Note: the PDK is modified. The flow below ran on IHP SG13G2 with a modified .lib file, in which the cells' delays, pin capacitances and power were randomly rescaled. The results are therefore not those of the original IHP SG13G2. The other PDK files (.lef, .gds, wire RC) are unchanged.

==> src/rtl/fetch_stage_ctrl_if.sv <==
// Instruction-memory request/response bus between the IF stage and imem.
// One request is outstanding at a time; read data returns at least one
// cycle after the request is acknowledged.
interface fetch_stage_ctrl_if;
  logic        req;
  logic [31:0] addr;
  logic        ack;
  logic        rvalid;
  logic [31:0] rdata;

  modport master (output req, addr, input ack, rvalid, rdata);
  modport slave  (input req, addr, output ack, rvalid, rdata);
endinterface

==> src/rtl/fetch_stage_ctrl.sv <==
// IF stage of the 5-stage RV32I pipeline. Owns the PC, runs the
// single-outstanding imem handshake, parks a returned word while the pipe is
// stalled, drives the IF/ID register and discards wrong-path responses after
// a redirect from EX.
module fetch_stage_ctrl #(
  parameter logic [31:0] RESET_PC  = 32'h0000_0000,
  parameter logic [31:0] NOP_INSTR = 32'h0000_0013
) (
  input  logic                       i_clk,
  input  logic                       i_reset,
  input  logic                       i_stallF,
  input  logic                       i_stallD,
  input  logic                       i_flushD,
  input  logic                       i_redirect,
  input  logic [31:0]                i_redirect_pc,
  fetch_stage_ctrl_if.master         imem,
  output logic [6:0]                 o_opcodeF,
  output logic [31:0]                o_instrD,
  output logic [31:0]                o_pcD,
  output logic [31:0]                o_pc4D,
  output logic                       o_validD
);

  typedef enum logic [1:0] {S_REQ, S_WAIT, S_HOLD} state_t;

  state_t      state_q, state_n;
  logic [31:0] pc_q, pc_n;
  logic        drop_q, drop_n;
  logic [31:0] hold_q, hold_n;
  logic [31:0] pc_plus4;
  logic [31:0] word;
  logic        deliver;
  logic        unstalled;
  logic [6:0]  opcode;

  assign pc_plus4  = pc_q + 32'd4;
  assign unstalled = !i_stallF && !i_stallD;

  // The request is only visible in REQ and is masked while reset is held.
  assign imem.req  = (state_q == S_REQ) && !i_reset;
  assign imem.addr = pc_q;
  assign o_opcodeF = opcode;

  // Fetch state register with PC, drop flag and the stall-hold buffer.
  always_ff @(posedge i_clk or posedge i_reset) begin
    if (i_reset) begin
      state_q <= S_REQ;
      pc_q    <= RESET_PC;
      drop_q  <= 1'b0;
      hold_q  <= '0;
    end else begin
      state_q <= state_n;
      pc_q    <= pc_n;
      drop_q  <= drop_n;
      hold_q  <= hold_n;
    end
  end

  // Next-state, PC advance, delivery and opcode-to-hazard-unit decode.
  always_comb begin
    state_n = state_q;
    pc_n    = pc_q;
    drop_n  = drop_q;
    hold_n  = hold_q;
    deliver = 1'b0;
    word    = imem.rdata;
    opcode  = '0;
    case (state_q)
      S_REQ: begin
        if (imem.ack) state_n = S_WAIT;
      end
      S_WAIT: begin
        if (imem.rvalid) begin
          if (drop_q) begin
            // Response belongs to a request issued before a redirect.
            drop_n  = 1'b0;
            state_n = S_REQ;
          end else begin
            opcode = imem.rdata[6:0];
            if (unstalled) begin
              deliver = 1'b1;
              pc_n    = pc_plus4;
              state_n = S_REQ;
            end else begin
              hold_n  = imem.rdata;
              state_n = S_HOLD;
            end
          end
        end
      end
      S_HOLD: begin
        word   = hold_q;
        opcode = hold_q[6:0];
        if (unstalled) begin
          deliver = 1'b1;
          pc_n    = pc_plus4;
          state_n = S_REQ;
        end
      end
      default: state_n = S_REQ;
    endcase

    // A redirect overrides everything above, including stallF on the PC.
    if (i_redirect) begin
      pc_n    = i_redirect_pc & ~32'd3;
      hold_n  = '0;
      deliver = 1'b0;
      case (state_q)
        S_REQ: begin
          // An address acked this cycle is wrong-path; its data must be dropped.
          state_n = imem.ack ? S_WAIT : S_REQ;
          drop_n  = imem.ack;
        end
        S_WAIT: begin
          opcode = '0;
          if (imem.rvalid) begin
            state_n = S_REQ;
            drop_n  = 1'b0;
          end else begin
            state_n = S_WAIT;
            drop_n  = 1'b1;
          end
        end
        default: begin
          state_n = S_REQ;
          drop_n  = 1'b0;
        end
      endcase
    end
  end

  // IF/ID register: squash beats stall, stall beats load, otherwise a bubble.
  always_ff @(posedge i_clk or posedge i_reset) begin
    if (i_reset) begin
      o_instrD <= NOP_INSTR;
      o_pcD    <= '0;
      o_pc4D   <= '0;
      o_validD <= 1'b0;
    end else if (i_redirect || i_flushD) begin
      o_instrD <= NOP_INSTR;
      o_pcD    <= '0;
      o_pc4D   <= '0;
      o_validD <= 1'b0;
    end else if (i_stallD) begin
      o_instrD <= o_instrD;
      o_pcD    <= o_pcD;
      o_pc4D   <= o_pc4D;
      o_validD <= o_validD;
    end else if (deliver) begin
      o_instrD <= word;
      o_pcD    <= pc_q;
      o_pc4D   <= pc_plus4;
      o_validD <= 1'b1;
    end else begin
      o_instrD <= NOP_INSTR;
      o_pcD    <= '0;
      o_pc4D   <= '0;
      o_validD <= 1'b0;
    end
  end

endmodule

==> src/flat_wrapper.sv <==
// flat-port wrapper written by rule: the top's interface ports become plain ports
module fetch_stage_ctrl_flat 
#(
  parameter logic [31:0] RESET_PC  = 32'h0000_0000,
  parameter logic [31:0] NOP_INSTR = 32'h0000_0013
)
  (i_clk, i_reset, i_stallF, i_stallD, i_flushD, i_redirect, i_redirect_pc, o_opcodeF, o_instrD, o_pcD, o_pc4D, o_validD, imem_req, imem_addr, imem_ack, imem_rvalid, imem_rdata);
  fetch_stage_ctrl_if imem_i ();
  input  logic i_clk;
  input  logic i_reset;
  input  logic i_stallF;
  input  logic i_stallD;
  input  logic i_flushD;
  input  logic i_redirect;
  input  logic [31:0] i_redirect_pc;
  output logic [6:0] o_opcodeF;
  output logic [31:0] o_instrD;
  output logic [31:0] o_pcD;
  output logic [31:0] o_pc4D;
  output logic o_validD;
  output wire logic [$bits(imem_i.req)-1:0] imem_req;
  output wire logic [$bits(imem_i.addr)-1:0] imem_addr;
  input wire logic [$bits(imem_i.ack)-1:0] imem_ack;
  input wire logic [$bits(imem_i.rvalid)-1:0] imem_rvalid;
  input wire logic [$bits(imem_i.rdata)-1:0] imem_rdata;
  assign imem_req = imem_i.req;
  assign imem_addr = imem_i.addr;
  assign imem_i.ack = imem_ack;
  assign imem_i.rvalid = imem_rvalid;
  assign imem_i.rdata = imem_rdata;
  fetch_stage_ctrl #(.RESET_PC(RESET_PC), .NOP_INSTR(NOP_INSTR)) u_core (.i_clk(i_clk), .i_reset(i_reset), .i_stallF(i_stallF), .i_stallD(i_stallD), .i_flushD(i_flushD), .i_redirect(i_redirect), .i_redirect_pc(i_redirect_pc), .imem(imem_i), .o_opcodeF(o_opcodeF), .o_instrD(o_instrD), .o_pcD(o_pcD), .o_pc4D(o_pc4D), .o_validD(o_validD));
endmodule
==> config.mk <==
export PLATFORM = ihp-sg13g2
export DESIGN_NAME = fetch_stage_ctrl_flat
export DESIGN_NICKNAME = d
export VERILOG_FILES = /design/src/rtl/fetch_stage_ctrl_if.sv /design/src/rtl/fetch_stage_ctrl.sv /design/src/flat_wrapper.sv
export SDC_FILE = /design/constraint.sdc
export NUM_CORES = 1
export LEC_CHECK = 0
export CAP_MARGIN = 20
export CORE_ASPECT_RATIO = 1.75
export CORE_UTILIZATION = 30
export CTS_BUF_LIST = sg13g2_buf_4
export DETAILED_ROUTE_END_ITERATION = 12
export DONT_BUFFER_PORTS = 1
export LIB_FILES = /design/modified/sg13g2_stdcell_typ_1p20V_25C.lib
export PLACE_DENSITY_LB_ADDON = 0.05
export SLEW_MARGIN = 20
export SYNTH_ARGS = -nofsm -noshare
export SYNTH_HDL_FRONTEND = slang
export SYNTH_SLANG_ARGS = --single-unit
==> constraint.sdc <==
create_clock -name i_clk -period 3.03 [get_ports i_clk]
set_clock_uncertainty 0.15 [all_clocks]
set_input_delay 0.4545 -clock i_clk [delete_from_list [all_inputs] [get_ports i_clk]]
set_output_delay 0.4545 -clock i_clk [all_outputs]
set_load 0.05 [all_outputs]
==> ihp-sg13g2_excerpts/config.mk <==
# From ihp-sg13g2/config.mk (excerpt)
# A value set with ?= is a default, which the design's own settings replace.
export DONT_USE_CELLS += \
sg13g2_lgcp_1 \
sg13g2_sighold \
sg13g2_slgcp_1 \
sg13g2_dfrbp_2
export IO_PLACER_V ?= Metal2
export IO_PLACER_H ?= Metal3
export MIN_ROUTING_LAYER    ?= Metal2
export MAX_ROUTING_LAYER    ?= Metal5
==> ihp-sg13g2_excerpts/tech.lef <==
# From ihp-sg13g2/lef/sg13g2_tech.lef (excerpt)
LAYER Metal1
  TYPE ROUTING ;
  DIRECTION HORIZONTAL ;
  PITCH 0.42 ;
  WIDTH 0.16 ;
END Metal1
LAYER Metal2
  TYPE ROUTING ;
  DIRECTION VERTICAL ;
  PITCH 0.48 ;
  WIDTH 0.20 ;
END Metal2
LAYER Metal3
  TYPE ROUTING ;
  DIRECTION HORIZONTAL ;
  PITCH 0.42 ;
  WIDTH 0.20 ;
END Metal3
LAYER Metal4
  TYPE ROUTING ;
  DIRECTION VERTICAL ;
  PITCH 0.48 ;
  WIDTH 0.20 ;
END Metal4
LAYER Metal5
  TYPE ROUTING ;
  DIRECTION HORIZONTAL ;
  PITCH 0.42 ;
  WIDTH 0.20 ;
END Metal5
# From ihp-sg13g2/lef/sg13g2_stdcell.lef (excerpt)
SITE CoreSite
  CLASS CORE ;
  SIZE 0.48 BY 3.78 ;
END CoreSite
==> ihp-sg13g2_excerpts/setRC.tcl <==
# From ihp-sg13g2/setRC.tcl (excerpt)
# kohm/um and pF/um, for estimates until the routed wires are extracted.
set_layer_rc -layer Metal2 -resistance 2.53519E-03 -capacitance 1.69121E-04
set_layer_rc -layer Metal3 -resistance 1.54329E-03 -capacitance 1.82832E-04
set_layer_rc -layer Metal4 -resistance 6.31424E-04 -capacitance 1.66454E-04
set_layer_rc -layer Metal5 -resistance 6.84051E-04 -capacitance 8.57431E-05
set_wire_rc -signal -resistance 2.07259E-03 -capacitance 1.73072E-04
set_wire_rc -clock -resistance 2.48603E-03 -capacitance 1.44812E-04
==> ihp-sg13g2_excerpts/modified/cells.lib <==
/* modified .lib: these are not the original PDK's values */
/* Excerpt of the modified library that the flow read. Cells: for some kinds of gate, the type with
   the most total area after synthesis of the first run. Some cells of the worst setup path after
   synthesis of the first run are included. Some of that path's arcs have their delay table, with
   only the index points near the path's slews and loads. Of an arc's conditions, only those that
   set its delay on the path are kept. Further tables are examples, with their first few index
   points only. Other cells, attributes and tables are omitted. */
/* /design/modified/sg13g2_stdcell_typ_1p20V_25C.lib (modified) */
library (sg13g2_stdcell_typ_1p20V_25C) {
  delay_model : table_lookup;
  capacitive_load_unit (1,pf);
  leakage_power_unit : "1pW";
  time_unit : "1ns";
  voltage_unit : "1V";
  input_threshold_pct_fall : 50;
  input_threshold_pct_rise : 50;
  nom_voltage : 1.2;
  output_threshold_pct_fall : 50;
  output_threshold_pct_rise : 50;
  slew_lower_threshold_pct_fall : 20;
  slew_lower_threshold_pct_rise : 20;
  slew_upper_threshold_pct_fall : 80;
  slew_upper_threshold_pct_rise : 80;
  power_lut_template (POWER_7x7ds1) {
    variable_1 : input_transition_time;
    variable_2 : total_output_net_capacitance;
  }
  lu_table_template (TIMING_DELAY_7x7ds1) {
    variable_1 : input_net_transition;
    variable_2 : total_output_net_capacitance;
  }
  power_lut_template (passive_POWER_7x1ds1) {
    variable_1 : input_transition_time;
  }
  cell (sg13g2_a22oi_1) {
    area : 10.8486;
    cell_leakage_power : 79.153;
    pin (Y) {
      direction : "output";
      function : "!((A1*A2)+(B1*B2))";
      timing () {
        related_pin : "B1";
        timing_sense : negative_unate;
        timing_type : combinational;
        when : "(A1 * !A2)";
        cell_fall (TIMING_DELAY_7x7ds1) {
          index_1 ("0.174, 0.3294");
          index_2 ("0.001, 0.0234, 0.039");
          values ( \
            "0.0807496, 0.201356, 0.269038", \
            "0.101953, 0.253105, 0.329126" \
          );
        }
      }
    }
    pin (A1) {
      direction : "input";
      capacitance : 0.00207942;
      rise_capacitance : 0.00206398;
      fall_capacitance : 0.00209486;
    }
    pin (A2) {
      direction : "input";
      capacitance : 0.00207411;
      rise_capacitance : 0.00210853;
      fall_capacitance : 0.0020397;
    }
    pin (B1) {
      direction : "input";
      capacitance : 0.00203537;
      rise_capacitance : 0.00212728;
      fall_capacitance : 0.00194347;
    }
    pin (B2) {
      direction : "input";
      capacitance : 0.00202031;
      rise_capacitance : 0.00206279;
      fall_capacitance : 0.00197784;
    }
  }
  cell (sg13g2_and2_1) {
    area : 9.072;
    cell_leakage_power : 85.3182;
    pin (X) {
      direction : "output";
      function : "(A*B)";
      timing () {
        related_pin : "A";
        timing_sense : positive_unate;
        timing_type : combinational;
        cell_rise (TIMING_DELAY_7x7ds1) {
          index_1 ("0.0186, 0.0966, 0.174");
          index_2 ("0.001, 0.0234, 0.039");
          values ( \
            "0.0596677, 0.121574, 0.160907", \
            "0.0886385, 0.151421, 0.190685", \
            "0.10765, 0.171176, 0.210643" \
          );
        }
      }
    }
    pin (A) {
      direction : "input";
      capacitance : 0.00226288;
      rise_capacitance : 0.00226449;
      fall_capacitance : 0.00226126;
    }
    pin (B) {
      direction : "input";
      capacitance : 0.00225715;
      rise_capacitance : 0.00230465;
      fall_capacitance : 0.00220964;
    }
  }
  cell (sg13g2_buf_1) {
    area : 7.2576;
    cell_leakage_power : 88.2536;
    pin (X) {
      direction : "output";
      function : "A";
      timing () {
        related_pin : "A";
        timing_sense : positive_unate;
        timing_type : combinational;
        cell_fall (TIMING_DELAY_7x7ds1) {
          index_1 ("0.0186, 0.0966");
          index_2 ("0.0234, 0.039");
          values ( \
            "0.102496, 0.135635", \
            "0.135029, 0.168231" \
          );
        }
      }
    }
    pin (A) {
      direction : "input";
      capacitance : 0.00174281;
      rise_capacitance : 0.0017654;
      fall_capacitance : 0.00172022;
    }
  }
  cell (sg13g2_buf_8) {
    area : 23.5872;
    pin (X) {
      direction : "output";
      function : "A";
      timing () {
        related_pin : "A";
        timing_sense : positive_unate;
        timing_type : combinational;
        cell_fall (TIMING_DELAY_7x7ds1) {
          index_1 ("0.0186, 0.0966");
          index_2 ("0.001, 0.1872");
          values ( \
            "0.0598888, 0.122155", \
            "0.0951881, 0.158603" \
          );
        }
      }
    }
    pin (A) {
      direction : "input";
      capacitance : 0.00659565;
      rise_capacitance : 0.00670581;
      fall_capacitance : 0.00648549;
    }
  }
  cell (sg13g2_dfrbpq_1) {
    area : 48.9888;
    cell_leakage_power : 311.415;
    pin (Q) {
      direction : "output";
      function : "IQ";
      timing () {
        related_pin : "CLK";
        timing_sense : non_unate;
        timing_type : rising_edge;
        cell_rise (TIMING_DELAY_7x7ds1) {
          index_1 ("0.0186, 0.0966");
          index_2 ("0.001, 0.0234");
          values ( \
            "0.161001, 0.228203", \
            "0.199699, 0.267493" \
          );
        }
      }
    }
    pin (CLK) {
      direction : "input";
      capacitance : 0.00207726;
      rise_capacitance : 0.00222701;
      fall_capacitance : 0.00190255;
      internal_power () {
        rise_power (passive_POWER_7x1ds1) {
          index_1 ("0.0186, 0.0966, 0.174");
          values ( \
            "0.0121515, 0.0117266, 0.0117556" \
          );
        }
      }
    }
    pin (D) {
      direction : "input";
      capacitance : 0.00106471;
      rise_capacitance : 0.00105715;
      fall_capacitance : 0.00107229;
    }
    pin (RESET_B) {
      direction : "input";
      capacitance : 0.00381499;
      rise_capacitance : 0.00382244;
      fall_capacitance : 0.00380879;
    }
    ff (IQ,IQN) {
      clear : "RESET_B'";
      clocked_on : "CLK";
      next_state : "D";
    }
  }
  cell (sg13g2_inv_1) {
    area : 5.4432;
    cell_leakage_power : 35.2818;
    pin (Y) {
      direction : "output";
      function : "!(A)";
      timing () {
        related_pin : "A";
        timing_sense : negative_unate;
        timing_type : combinational;
        cell_rise (TIMING_DELAY_7x7ds1) {
          index_1 ("0.0186, 0.0966");
          index_2 ("0.0234, 0.039, 0.0648");
          values ( \
            "0.0653706, 0.0986655, 0.153627", \
            "0.0980818, 0.132703, 0.187842" \
          );
        }
      }
    }
    pin (A) {
      direction : "input";
      capacitance : 0.00223661;
      rise_capacitance : 0.00227698;
      fall_capacitance : 0.00219625;
    }
  }
  cell (sg13g2_mux2_1) {
    area : 18.144;
    cell_leakage_power : 187.218;
    pin (X) {
      direction : "output";
      function : "(!S*A0)+(S*A1)";
      timing () {
        related_pin : "A0";
        timing_sense : positive_unate;
        timing_type : combinational;
        cell_rise (TIMING_DELAY_7x7ds1) {
          index_1 ("0.0186, 0.0966, 0.174");
          index_2 ("0.001, 0.0234, 0.039");
          values ( \
            "0.0738744, 0.139909, 0.181417", \
            "0.107082, 0.173428, 0.215026", \
            "0.12968, 0.196861, 0.238592" \
          );
        }
      }
    }
    pin (A0) {
      direction : "input";
      capacitance : 0.00194638;
      rise_capacitance : 0.00197611;
      fall_capacitance : 0.00191666;
    }
    pin (A1) {
      direction : "input";
      capacitance : 0.00201923;
      rise_capacitance : 0.00204883;
      fall_capacitance : 0.00198962;
    }
    pin (S) {
      direction : "input";
      capacitance : 0.00353522;
      rise_capacitance : 0.00356761;
      fall_capacitance : 0.00350282;
    }
  }
  cell (sg13g2_nand2_1) {
    area : 7.2576;
    cell_leakage_power : 69.8712;
    pin (Y) {
      direction : "output";
      function : "!(A*B)";
      timing () {
        related_pin : "A";
        timing_sense : negative_unate;
        timing_type : combinational;
        cell_rise (TIMING_DELAY_7x7ds1) {
          index_1 ("0.0186, 0.0966, 0.174");
          index_2 ("0.001, 0.0234");
          values ( \
            "0.0254442, 0.0972835", \
            "0.0489503, 0.145055", \
            "0.0606808, 0.182905" \
          );
        }
      }
      internal_power () {
        related_pin : "B";
        rise_power (POWER_7x7ds1) {
          index_1 ("0.0186, 0.0966");
          index_2 ("0.001, 0.0234, 0.039");
          values ( \
            "0.00203324, 0.00218702, 0.0021613", \
            "0.00187423, 0.00204513, 0.00205055" \
          );
        }
      }
    }
    pin (A) {
      direction : "input";
      capacitance : 0.00202015;
      rise_capacitance : 0.00204935;
      fall_capacitance : 0.00199095;
    }
    pin (B) {
      direction : "input";
      capacitance : 0.00208468;
      rise_capacitance : 0.00216722;
      fall_capacitance : 0.00200214;
    }
  }
  cell (sg13g2_nor3_1) {
    area : 9.072;
    pin (Y) {
      direction : "output";
      function : "!(A+B+C)";
      timing () {
        related_pin : "A";
        timing_sense : negative_unate;
        timing_type : combinational;
        cell_rise (TIMING_DELAY_7x7ds1) {
          index_1 ("0.0186, 0.0966, 0.174");
          index_2 ("0.001, 0.0234");
          values ( \
            "0.1021, 0.366551", \
            "0.136112, 0.402969", \
            "0.156768, 0.431828" \
          );
        }
      }
    }
    pin (A) {
      direction : "input";
      capacitance : 0.00210769;
      rise_capacitance : 0.00207909;
      fall_capacitance : 0.00213627;
    }
    pin (B) {
      direction : "input";
      capacitance : 0.00211558;
      rise_capacitance : 0.00210885;
      fall_capacitance : 0.00212232;
    }
    pin (C) {
      direction : "input";
      capacitance : 0.00202913;
      rise_capacitance : 0.00208333;
      fall_capacitance : 0.00197494;
    }
  }
  cell (sg13g2_nor4_2) {
    area : 21.7728;
    cell_leakage_power : 87.7954;
    pin (Y) {
      direction : "output";
      function : "!(A+B+C+D)";
    }
    pin (A) {
      direction : "input";
      capacitance : 0.00403122;
      rise_capacitance : 0.00398464;
      fall_capacitance : 0.00407778;
    }
    pin (B) {
      direction : "input";
      capacitance : 0.00400201;
      rise_capacitance : 0.00398987;
      fall_capacitance : 0.00401415;
    }
    pin (C) {
      direction : "input";
      capacitance : 0.00397044;
      rise_capacitance : 0.0039901;
      fall_capacitance : 0.00395078;
    }
    pin (D) {
      direction : "input";
      capacitance : 0.00387378;
      rise_capacitance : 0.00400308;
      fall_capacitance : 0.00374448;
    }
  }
  cell (sg13g2_o21ai_1) {
    area : 9.072;
    cell_leakage_power : 73.4512;
    pin (Y) {
      direction : "output";
      function : "!((A1+A2)*B1)";
      timing () {
        related_pin : "A1";
        timing_sense : negative_unate;
        timing_type : combinational;
        cell_rise (TIMING_DELAY_7x7ds1) {
          index_1 ("0.0186, 0.0966");
          index_2 ("0.001, 0.0234");
          values ( \
            "0.0855571, 0.286243", \
            "0.122046, 0.327721" \
          );
        }
      }
      internal_power () {
        related_pin : "B1";
        rise_power (POWER_7x7ds1) {
          index_1 ("0.0186, 0.0966");
          index_2 ("0.001, 0.0234, 0.039");
          values ( \
            "0.0024166, 0.00314943, 0.00313855", \
            "0.00219775, 0.00281263, 0.00286824" \
          );
        }
      }
    }
    pin (A1) {
      direction : "input";
      capacitance : 0.00273096;
      rise_capacitance : 0.00280599;
      fall_capacitance : 0.00265593;
    }
    pin (A2) {
      direction : "input";
      capacitance : 0.00270589;
      rise_capacitance : 0.00285731;
      fall_capacitance : 0.00255446;
    }
    pin (B1) {
      direction : "input";
      capacitance : 0.0025998;
      rise_capacitance : 0.00267269;
      fall_capacitance : 0.00252691;
    }
  }
  cell (sg13g2_or4_1) {
    area : 14.5152;
    cell_leakage_power : 65.7778;
    pin (X) {
      direction : "output";
      function : "(A+B+C+D)";
      timing () {
        related_pin : "A";
        timing_sense : positive_unate;
        timing_type : combinational;
        cell_rise (TIMING_DELAY_7x7ds1) {
          index_1 ("0.0186, 0.0966, 0.174");
          index_2 ("0.001, 0.0234, 0.039");
          values ( \
            "0.0776825, 0.15777, 0.208582", \
            "0.127224, 0.207136, 0.257966", \
            "0.161459, 0.24279, 0.293435" \
          );
        }
      }
    }
    pin (A) {
      direction : "input";
      capacitance : 0.00245846;
      rise_capacitance : 0.00247097;
      fall_capacitance : 0.00244595;
    }
    pin (B) {
      direction : "input";
      capacitance : 0.00237229;
      rise_capacitance : 0.00240564;
      fall_capacitance : 0.00233896;
    }
    pin (C) {
      direction : "input";
      capacitance : 0.00234117;
      rise_capacitance : 0.0023896;
      fall_capacitance : 0.00229275;
    }
    pin (D) {
      direction : "input";
      capacitance : 0.00226318;
      rise_capacitance : 0.00236224;
      fall_capacitance : 0.00216411;
    }
  }
  cell (sg13g2_tielo) {
    area : 7.2576;
    cell_leakage_power : 42.8075;
    pin (L_LO) {
      direction : "output";
      function : "0";
    }
  }
  cell (sg13g2_xor2_1) {
    area : 14.5152;
    cell_leakage_power : 99.8012;
    pin (X) {
      direction : "output";
      function : "(A^B)";
      timing () {
        related_pin : "A";
        timing_sense : non_unate;
        timing_type : combinational;
        cell_rise (TIMING_DELAY_7x7ds1) {
          index_1 ("0.0186, 0.0966");
          index_2 ("0.001, 0.0234");
          values ( \
            "0.0657733, 0.213547", \
            "0.0978204, 0.250619" \
          );
        }
      }
    }
    pin (A) {
      direction : "input";
      capacitance : 0.00471112;
      rise_capacitance : 0.00476719;
      fall_capacitance : 0.00465504;
    }
    pin (B) {
      direction : "input";
      capacitance : 0.0042112;
      rise_capacitance : 0.00427775;
      fall_capacitance : 0.00414465;
    }
  }
}
# results with the modified .lib
Word-level counts from Yosys, hierarchy flattened
Cells that the tools add are included.

Register bits after elaboration: 164. Bits in latches: 0. RAM bits: 0. ROM bits: 0. Bits of input ports: 72. Output and inout bits: 137. Logic and storage cells: 80. Memories kept: 0.

Add/subtract/negate cells: 1. $mul: 0. Divide/modulo/power cells: 0. $lt $le $gt $ge: 0. Eq/ne operators: 9. Shift-type cells: 0. Muxes and demuxes: 48. Bitwise gates (word level): 0. Reduce and logical (&&, ||, !) cells: 14.

Operators by type and width (count): 32-bit two-way mux (19); 32-bit case mux with 2 select lines (1); 32-bit by 3-bit adder with 32-bit output, second input constant (1); 7-bit two-way mux (4); 7-bit case mux with 2 select lines (1); 1-bit two-way mux (13); 2-bit two-way mux (6); 3-bit inequality test, second input constant (3); 2-bit case mux with 3 select lines (1); 3-bit AND reduction (2); 2-bit inequality test, second input constant (2); 1-bit case mux with 2 select lines (2); 2-bit case mux with 2 select lines (1); 4-bit AND reduction (1); 2-bit nonzero test (2); 1-bit zero test (3); 3-bit by 2-bit inequality test with 1-bit output, second input constant (1); 3-bit nonzero test (1); 2-bit by 1-bit == test with 1-bit output, second input constant (1); 2-bit == test, second input constant (1); 1-bit logical AND (2); 2-bit zero test (1); 2-bit by 1-bit inequality test with 1-bit output, second input constant (1); 2-bit AND reduction (1); 1-bit logical OR (1).

Depth between registers and ports, before layout
Gate-level depths: netlist of the first run.

Depth after elaboration: 10. Depth in mapped cells: 10. Mapped depth without buffers: 5.

Least setup slack after synthesis of the first run
Ideal clock, no wire load.

Path type: input port to output port. Start point: in i_redirect. End point: out o_opcodeF[0]. Data arrival time: 1183 ps. Data required time: 2425 ps. Path slack: 1242 ps. Cell stages on the path: 5. Buffers on the path: 2. Path through: buf_1 -> buf_8 -> nor3_1 -> a22oi_1 -> inv_1.

Word-level cells in the longest chain between the ends: 1.

Ends and longest elaborated chain: from (decl) (RTL line flat_wrapper.sv:14) `input logic i_redirect;`; 7-bit two-way mux (RTL line fetch_stage_ctrl.sv:104) `if (i_redirect) begin`; to (decl) (RTL line flat_wrapper.sv:16) `output logic [6:0] o_opcodeF;`.

No other way between the ends.

Worst setup path in the final report of the first run
Start point: reg u_core.pc_q[6] (netlist: u_core.imem.addr[6]). End point: reg u_core.pc_q[14] (netlist: u_core.imem.addr[14]).

Word-level cells in the longest chain between the ends: 6.

Ends and longest elaborated chain: from (decl) (RTL line fetch_stage_ctrl.sv:27) `logic [31:0] pc_q, pc_n;`; from (signal assigned) (RTL line fetch_stage_ctrl.sv:53) `pc_q <= pc_n;`; 32-bit by 3-bit adder with 32-bit output * (RTL line fetch_stage_ctrl.sv:36) `assign pc_plus4 = pc_q + 32'd4;`; 32-bit two-way mux * (RTL line fetch_stage_ctrl.sv:80, fetch_stage_ctrl.sv:94); 32-bit two-way mux (RTL line fetch_stage_ctrl.sv:74) `if (drop_q) begin`; 32-bit two-way mux (RTL line fetch_stage_ctrl.sv:73) `if (imem.rvalid) begin`; 32-bit case mux with 2 select lines * (RTL line fetch_stage_ctrl.sv:68) `case (state_q)`; 32-bit two-way mux * (RTL line fetch_stage_ctrl.sv:104).

Every way passes the cells marked *; elsewhere a longest branch is shown, timed or not. The select of a mux whose other input is x is not followed. A chain may end at the register's enable or synchronous reset.

Use of the excerpt's cells after synthesis of the first run
Instances and area: dfrbpq_1 (count 158, total area 7740.2 µm²); o21ai_1 (count 92, total area 834.6 µm²); nand2_1 (count 109, total area 791.1 µm²); a22oi_1 (count 70, total area 759.4 µm²); xor2_1 (count 33, total area 479.0 µm²); inv_1 (count 79, total area 430.0 µm²); buf_1 (count 58, total area 420.9 µm²); buf_8 (count 15, total area 353.8 µm²); and2_1 (count 35, total area 317.5 µm²); nor4_2 (count 5, total area 108.9 µm²); mux2_1 (count 5, total area 90.7 µm²); nor3_1 (count 10, total area 90.7 µm²); or4_1 (count 4, total area 58.1 µm²); tielo (count 1, total area 7.3 µm²); other types (18) (count 165, total area 1763.6 µm²); all cells (count 839, total area 14245.8 µm²).

Worst setup path after synthesis of the first run, arc by arc
Ideal clock, no wire load.

Path type: input port to output port. Arrival at the input port: 0.4545 ns.

Arc by arc: buf_1 (timing arc A -> X, transitions fall -> fall, input transition 0.0000 ns, fanout 10, load capacitance 0.0286 pF, cell delay 0.1058 ns, arrival at the output 0.5603 ns); buf_8 (timing arc A -> X, transitions fall -> fall, input transition 0.0904 ns, fanout 10, load capacitance 0.0247 pF, cell delay 0.1004 ns, arrival at the output 0.6607 ns); nor3_1 (timing arc A -> Y, transitions fall -> rise, input transition 0.0258 ns, fanout 7, load capacitance 0.0149 pF, cell delay 0.2694 ns, arrival at the output 0.9301 ns); a22oi_1 (timing arc B1 -> Y, transitions rise -> fall, input transition 0.2952 ns, fanout 1, load capacitance 0.0022 pF, cell delay 0.1050 ns, arrival at the output 1.0351 ns); inv_1 (timing arc A -> Y, transitions fall -> rise, input transition 0.0783 ns, fanout 1, load capacitance 0.0500 pF, cell delay 0.1482 ns, arrival at the output 1.1833 ns).

Data arrival time: 1.1833 ns. Data required time: 2.4255 ns. Path slack: 1.2422 ns.

# results with the modified .lib
==> results of run 1 <==
==> cells in the mapped netlist, types with 2 or more instances <==
| master | number |
|---|---|
| sg13g2_dfrbpq_1 | 158 |
| sg13g2_nand4_1 | 21 |
| sg13g2_nand2_1 | 109 |
| sg13g2_nor3_1 | 10 |
| sg13g2_o21ai_1 | 92 |
| sg13g2_nor4_1 | 6 |
| sg13g2_and2_1 | 35 |
| sg13g2_buf_8 | 15 |
| sg13g2_and4_1 | 3 |
| sg13g2_mux2_1 | 5 |
| sg13g2_inv_1 | 79 |
| sg13g2_nand3_1 | 23 |
| sg13g2_nor2_1 | 9 |
| sg13g2_buf_2 | 17 |
| sg13g2_a22oi_1 | 70 |
| sg13g2_buf_4 | 5 |
| sg13g2_xnor2_1 | 21 |
| sg13g2_a21oi_1 | 36 |
| sg13g2_or4_1 | 4 |
| sg13g2_nand2b_1 | 7 |
| sg13g2_and3_1 | 5 |
| sg13g2_nor4_2 | 5 |
| sg13g2_a221oi_1 | 2 |
| sg13g2_buf_1 | 58 |
| sg13g2_nor2b_1 | 5 |
| sg13g2_xor2_1 | 33 |
==> registers in the layout (all words and copies together), names as in the netlist <==
signal and count:
u_core.imem.addr 30, u_core.hold_q 32, u_core.o_instrD 32, u_core.o_pc4D 30, u_core.o_pcD 30, u_core.state_q 2
u_core.o_validD 1, u_core.drop_q 1
==> what timing repair did <==
item	CTS	global route
endpoints found under the hold margin	0	50
setup buffers	0	0
hold buffers	0	50
==> power groups by stage <==
stage,registers [mW],clock network (mW),logic (mW)
floorplan,3.33,0,0.265
global placement,3.35,0,0.293
detailed placement,3.35,0,0.295
CTS,3.32,1.05,0.296
global route,3.32,1.15,0.370
finish,3.31,1.01,0.333
==> worst max-delay path by stage <==
stage                              from                    to  slack, ns  cells after the start
finish              u_core.imem.addr[6]  u_core.imem.addr[14]       0.57                      6
global route        u_core.imem.addr[6]  u_core.imem.addr[14]       0.45                      6
global placement            imem_rvalid  u_core.imem.addr[27]       0.78                      8
detailed placement          imem_rvalid  u_core.imem.addr[30]       0.73                      8
floorplan                       i_reset         u_core.drop_q       0.63                      1
CTS                   u_core.state_q[0]          o_opcodeF[5]       0.72                      4
==> layout make-up <==
type,instances,share of cell area
sequential,158,0.500
multi-input combinational,505,0.324
timing repair buffer,149,0.0991
clock buffer,49,0.0459
inverter,79,0.0278
tie,6,0.00281
clock inverter,2,0.000703
==> per-layer routing <==
| layer | vias to the layer above | global-route usage | part of all wire |
|---|---|---|---|
| Metal1 | 3149 | - | - |
| Metal2 | 2898 | 0.172 | 0.52 |
| Metal3 | 64 | 0.119 | 0.47 |
| Metal4 | 0 | 0 | 0.0071 |
| Metal5 | - | 0 | 0 |
==> critical path, delay by kind of cell, from the launching register on <==
kind,cells,cell delay [ns]
buffers and inverters,1,0.38
xor gates and xnor gates,1,0.14
and+or+nand+nor,3,1.12
DFF,1,0.42
AOI/OAI and AO/OA,1,0.13
==> cells by family (layout without fill, tap and decap cells) <==
| family | Yosys count | in the layout | share of synthesized area |
|---|---|---|---|
| AOI/OAI and AO/OA | 201 | 201 | 0.138 |
| xor gates and xnor gates | 54 | 54 | 0.0550 |
| buffers and inverters | 175 | 279 | 0.104 |
| DFF | 158 | 158 | 0.543 |
| muxes | 5 | 5 | 0.00637 |
| other | 1 | 6 | 0.000509 |
| and+or+nand+nor | 245 | 245 | 0.153 |
==> per-stage QoR <==
| step | utilization | area, µm² | setup slack [ns] | hold WS (ns) | power, mW |
|---|---|---|---|---|---|
| 3_3_place_gp | 0.300 | 14000 | 0.784 | 0.136 | 3.64 |
| 3_5_place_dp | 0.300 | 14000 | 0.733 | 0.140 | 3.64 |
| 4_1_cts | 0.315 | 14700 | 0.719 | 0.00244 | 4.66 |
| 5_1_grt | 0.333 | 15500 | 0.446 | 0.000760 | 4.84 |
| 2_1_floorplan | - | 14300 | 0.630 | 0.124 | 3.60 |
| 6_report | 0.333 | 15500 | 0.567 | 0.0350 | 4.66 |
==> impl.org, run 1 <==
** Status
- The run finished, with violations left.
- Violations in the final reports :: max-fanout violations

** Global route
- Wire length of the first global-routing pass :: approximately 50 mm
- The initial antenna violation count came to 0.
- Global-route congestion overflow total :: 0
- Vias in the first global route :: around 6300
- Entering global routing, the biggest net connects between 70 and 80 pins.
- Overall routing resource usage :: 0.0716

** Yosys
- Flip-flop cell with the highest count after synthesis :: sg13g2_dfrbpq_1
- Largest area contributor in the netlist :: sg13g2_dfrbpq_1
- Ranking of synthesized cells by area :: sg13g2_dfrbpq_1, sg13g2_o21ai_1, sg13g2_nand2_1
- Unique masters post-synth :: 32
- Sequential cell area fraction in the yosys report :: 0.543
- Average cell area after synthesis :: ~17 µm²
- Synth Instances :: approximately 840
- In this run the cell area of the synthesized design comes to around 14000 µm².
- The share of synthesized area in the top cell type comes to 0.543.
- Synthesis warning total :: 1
- Synthesized flop and latch total :: between 150 and 200

** Floorplan
- Row cnt :: between 70 and 80
- Die Height :: between 300 and 400 µm
- For this configuration, the core starts out at a cell density of 0.306.
- The floorplan step defined a core boundary enclosing 46500 µm².
- For this floorplan the total number of well-tap instances is 0.
- From left edge to right edge, the die measures between 150 and 200 µm.
- # IOs :: approximately 210
- The die covers 64600 µm².

** Setup path
- The worst register-to-register path has a depth of 6.
- CP startpoint kind :: register
- Walking the worst path, the cells encountered are nand4_1 -> nor4_2 -> nand3_1 -> xor2_1 -> o21ai_1 -> dlygate4sd3_1.
- In this design, the stage delay of the slowest critical-path cell is about 0.50 ns.
- Highest net fanout along the worst path :: 7
- STA puts the critical path data required time at approximately 3.1 ns.
- For flop-to-flop paths, the worst setup slack is ~0.57 ns.
- Master of the slowest instance on the critical path :: sg13g2_nor4_2
- Critical R2R Launch :: u_core.imem.addr[6]
- WS Path Type :: reg -> reg
- End of the worst register-to-register path :: u_core.imem.addr[14]
- CP arrival :: 2.57 ns
- STA classifies the critical path endpoint as a register.

** Detailed routing
- Average wire per standard cell :: 37.7 µm
- For this block, the routed nets add up to roughly 36 mm of wire.
- Vias after detailed routing :: 6111
- The first detailed-routing pass ran for 4 iterations.
- For this run, design rule violations remaining after detail routing come to 0.
- Metal2 Wirelength :: ~19 mm
- Metal3 Wirelength :: about 17 mm
- Vias per cell :: 6.45
- Wire segments on Metal4 add up to roughly 250 µm in the final route.
- Post-route ant nets :: 0
- Number of DRC violations after detailed-routing iteration 0 :: 239

** Clock network
- Counting the buffers created by CTS gives 49.
- Buffer depth of the longest clock path :: 3
- At the later pin of the worst-skew pair, clock insertion delay measures between 0.3 and 0.4 ns.
- In this run the number of H-tree levels came out at 5.
- Clock sinks :: roughly 160
- Post-CTS repair changed the size of 0 cells.
- Clk Tree Root Cell :: sg13g2_buf_4
- TritonCTS built the clock tree.
- Clock-pin slew was measured on the worst setup and hold paths at 0.04 ns.

** Timing
- Final count of pins violating max slew :: 0
- Rel. slew slack :: 0.782
- Fin Setup TNS :: 0 ns
- Number of max-fanout violations in the final report :: 1
- Fin crit share :: 0.813
- Unrepaired setup endpoints after global routing :: no
- At the pin with the least slew margin, the transition time is approximately 0.55 ns.
- Number of hold-slack violations in the final timing report :: 0
- Max Fclk :: a little over 0.4 GHz
- The clock period could shrink to ~2.5 ns.
- Setup violations remaining at the end of the flow were counted as 0.

** Pwr
- The share of total power dissipated in the clock network is 0.218.
- Across the VDD grid, the largest voltage drop is 0.00238 V.
- Sequential group share of total power :: 0.711
- Summed over all nets, the switching power comes to between 0.7 and 0.8 mW.
- Internal power comes to ~3.9 mW.
- Of the total power, the share spent switching nets is 0.161.
- Share of power burned in combinational logic :: 0.071
- Power per standard cell area :: about 300 nW/µm²
- For this design the static power due to leakage is between 1000 and 1500 nW.

** Placement
- Input and output buffers added on the ports amount to 0.
- The congestion estimate from routability-driven global placement came to ~0.53.
- In this run, placement finished with an instance count of 847.
- Post-DP HPWL :: 27.5 mm

** Final layout
- # fillers :: roughly 3100
- Once layout is complete, the cells apart from fillers number around 950.
- Multi-input gate area in the final layout :: roughly 5000 µm²
- Most frequent cells in the layout :: sg13g2_dfrbpq_1, sg13g2_nand2_1, sg13g2_buf_1, sg13g2_o21ai_1, sg13g2_inv_1
- Relative to the synthesized area, the layout overhead comes to 8.75%.
- Summing all flip-flop and latch instances after layout gives roughly 7700 µm².
- Fraction of final layout cells with drive strength greater than 1 :: 0.0591
- # diodes :: 0
- The final layout contains around 1000 nets.
- Most common cell after layout, fill and taps aside :: sg13g2_dfrbpq_1

** Worst hold path
- The min-delay analysis places its worst path in the category in -> reg.
- Along the worst hold path, the cell count comes to 1.
- Hold path endpoint :: u_core.imem.addr[10]
- Worst Hold Launch :: i_redirect

** Flow run
- The tool flagged a number of max-cap violations equal to 0.
(Power assumes the default switching activity.)
==> inputs of run 2 (changes only) <==
==> constraint.sdc (replaced) <==
create_clock -name i_clk -period 2 [get_ports i_clk]
set_clock_uncertainty 0.15 [all_clocks]
set_input_delay 0.3 -clock i_clk [delete_from_list [all_inputs] [get_ports i_clk]]
set_output_delay 0.3 -clock i_clk [all_outputs]
set_load 0.05 [all_outputs]
# results with the modified .lib
==> impl.org, run 2 (synthesis gave the netlist of run 1 again) <==
** Status
- The flow ran to the end, but the final reports show violations.
- The final reports fail on max-fanout violations.

** Clock network
- TritonCTS built the clock tree.
- Clock sinks :: between 150 and 200
- Maximum level of the CTS H-tree :: 5
- The later pin in the worst-skew pair is clocked with a latency of roughly 0.38 ns.
- Clock-pin slew was measured on the worst setup and hold paths at approximately 0.04 ns.
- Number of buffers created by CTS :: ~50
- Clk Tree Root Cell :: sg13g2_buf_4
- Buffer depth of the longest clock path :: 3

** Detailed routing
- Detailed-routing iteration count for the pre-antenna-repair pass :: 4
- Number of DRC violations after detailed-routing iteration 0 :: around 280
- Post-route ant nets :: 0
- After detailed routing, the number of vias per cell comes to 6.17.
- Vias after detailed routing :: 6361
- Average wire per standard cell :: roughly 36 µm
- Wire length after detailed routing :: about 37 mm
- In the routed design, unresolved DRC markers number 0.

** Global route
- For this run, global-route usage on Metal4 was measured as 0.
- Global Route Metal3 Usage :: 0.122
- The first global-routing pass estimated 53.6 mm of wire.
- The initial antenna violation count was 0.
- Across every metal layer, demand over resource in global routing totals 0.0758.
- Maximum number of pins on one net before global-route repair :: 45
- Gr busiest metal :: Metal2
- Summed over all layers, the global routing overflow is 0.
- Vias in the first global route :: about 6800
- Metal2 track demand over resource :: 0.186

** Worst hold path
- The startpoint identified for the worst hold timing path is i_redirect.
- In this run the worst hold path is classified as in -> reg.

** Setup path
- STA puts the critical path data arrival time at roughly 2 ns.
- The setup path with the least slack is of type reg -> reg.
- The worst setup path is captured at a register.
- The worst register-to-register path begins at u_core.imem.addr[9].
- STA puts the critical path data required time at about 2.1 ns.
- The critical path starts at u_core.imem.addr[9].
- CP startpoint kind :: register
- Highest net fanout along the worst path :: 6

** Timing
- The final max-slew violation count is 0.
- Slack of the critical path :: around 0.14 ns
- Rel. slew slack :: 0.840
- Final setup fails :: 0
- In the finished design, the share of the clock period the worst path needs comes to 0.930.
- Static timing analysis puts the maximum clock frequency at roughly 0.54 GHz.
- The number of max-fanout violations in the final report came to 1.
- After layout, the minimum clock period comes to around 1.9 ns.
- Unrepaired setup endpoints after global routing :: no
- Least-Margin Pin Slew :: ~0.4 ns
- After routing, the total negative slack on setup checks comes to 0 ns.
- The number of endpoints with negative hold slack in the final report was 0.

** Pwr
- Share of power burned in combinational logic :: 0.095
- Summed over all nets, the switching power comes to ~1.2 mW.
- Maximum VDD drop :: around 0.0056 V
- Leak Pwr :: 1430 nW
- Fraction of power consumed by the clock network :: 0.216
- Sequential group share of total power :: 0.689
- Cell Int Power :: roughly 6 mW
- Switching share of total power :: 0.163
- Dividing total power by cell area gives a power density of 435 nW/µm².

** Final layout
- Register area :: 7740 µm²
- Fin nets :: 1103
- The repair_antennas step left the layout with diodes totalling 0.
- In the final layout, the multi-input gates occupy a little over 5000 µm².
- The library cell used most frequently in the layout, excluding fill and tap cells, is sg13g2_dfrbpq_1.
- In the final layout, the share of cells above drive strength 1 is 0.0640.
- In the layout the commonest cells are sg13g2_dfrbpq_1, sg13g2_buf_1, sg13g2_nand2_1, sg13g2_o21ai_1, sg13g2_dlygate4sd3_1.
- Share of the core filled with cells :: 0.353
- Layout-stage area growth over the synthesis result :: 15.3%
- Design Area, Final :: 16400 µm²
- Largest registers :: u_core.hold_q: 32 flops, u_core.o_instrD: 32 flops
- The filler cells instantiated in the layout total between 3000 and 4000.

** Placement
- Detailed placement ended at an HPWL of between 20 and 30 mm.
- Port buffering added 0 buffers.
- The placed instances occupy a cell area of 14200 µm².
- Final RePlAce weighted congestion :: approximately 0.53
- Timing analysis after detailed placement gives a worst setup slack of approximately 0.16 ns.

** Floorplan
- Width of the die :: 200 µm
- Starting density of the core :: 0.306
- Row generation in the floorplan step produced 75 rows.
- Die Outline Area :: roughly 65000 µm²
- approximately 210 I/O pins were placed.
- From bottom edge to top edge, the die measures ~320 µm.
- Core area :: between 40000 and 50000 µm²
- The flow inserted 0 tap cells.

** Flow run
- Across the run, the number of max-cap violations was 0.
-- run 2: changes by cell type in the layout (fill, tap and decap cells not counted) --
cell,change
sg13g2_buf_1,+41
sg13g2_inv_2,+1
sg13g2_nor2b_2,+1
sg13g2_buf_2,+8
sg13g2_nor2b_1,-1
sg13g2_dlygate4sd3_1,+34
sg13g2_inv_1,-1
-- run 2: worst max-delay path, stage by stage (launching register included) --
cell,delay [ns]
sg13g2_dfrbpq_1,0.27
sg13g2_nand4_1,0.14
sg13g2_buf_2,0.12
sg13g2_buf_1,0.08
sg13g2_nor2_2,0.17
sg13g2_nand4_1,0.19
sg13g2_xnor2_1,0.16
sg13g2_o21ai_1,0.10
sg13g2_dlygate4sd3_1,0.36
-- run 2: what timing repair did --
action | in CTS | in global routing
setup endpoints to repair | 0 | 7
endpoints found under the hold margin | 99 | 1
hold buffers | 83 | 1
setup buffers | 0 | 4
resized for setup | 0 | 2
-- run 2: cell type report --
class / count / share of cell area
sequential: 158 / 0.471
multi-input combinational: 505 / 0.306
timing repair buffer: 232 / 0.150
clock buffer: 49 / 0.0433
inverter: 79 / 0.0263
tie: 6 / 0.00265
clock inverter: 2 / 0.000663
-- run 2: worst paths after layout --
| kind | depth (start not counted) | slack (ns) | to |
|---|---|---|---|
| max | 8 | 0.14 | u_core.imem.addr[11] |
| min | 4 | 0.03 | u_core.imem.addr[29] |
| max reg2reg | 8 | 0.14 | u_core.imem.addr[11] |
| min reg2reg | 2 | 0.14 | u_core.o_instrD[0] |
| max in group asynchronous | 5 | 0.71 | u_core.o_pcD[13] |
| min in group asynchronous | 2 | 0.36 | u_core.drop_q |
-- run 2: power groups by stage --
stage	registers, mW	clock network, mW	logic [mW]
after floorplan	5.03	0	0.401
after global placement	4.98	0	0.556
after detailed placement	4.98	0	0.560
after CTS	4.93	1.59	0.682
after global routing	4.93	1.75	0.748
final	4.93	1.54	0.677
-- run 2: metal layers --
layer   routed length (µm)  vias up
Metal1                   -     3312
Metal4                 382        0
Metal5                   0        -
Metal2               19500     2994
Metal3               16800       55
-- run 2: through the flow --
stage / total power, mW / std cells / hold slack (ns)
3_3_place_gp: 5.53 / 884 / 0.134
2_1_floorplan: 5.44 / 844 / 0.124
6_report: 7.15 / 1031 / 0.0260
4_1_cts: 7.20 / 1018 / 0.00574
3_5_place_dp: 5.54 / 884 / 0.140
5_1_grt: 7.43 / 1031 / 0.00717
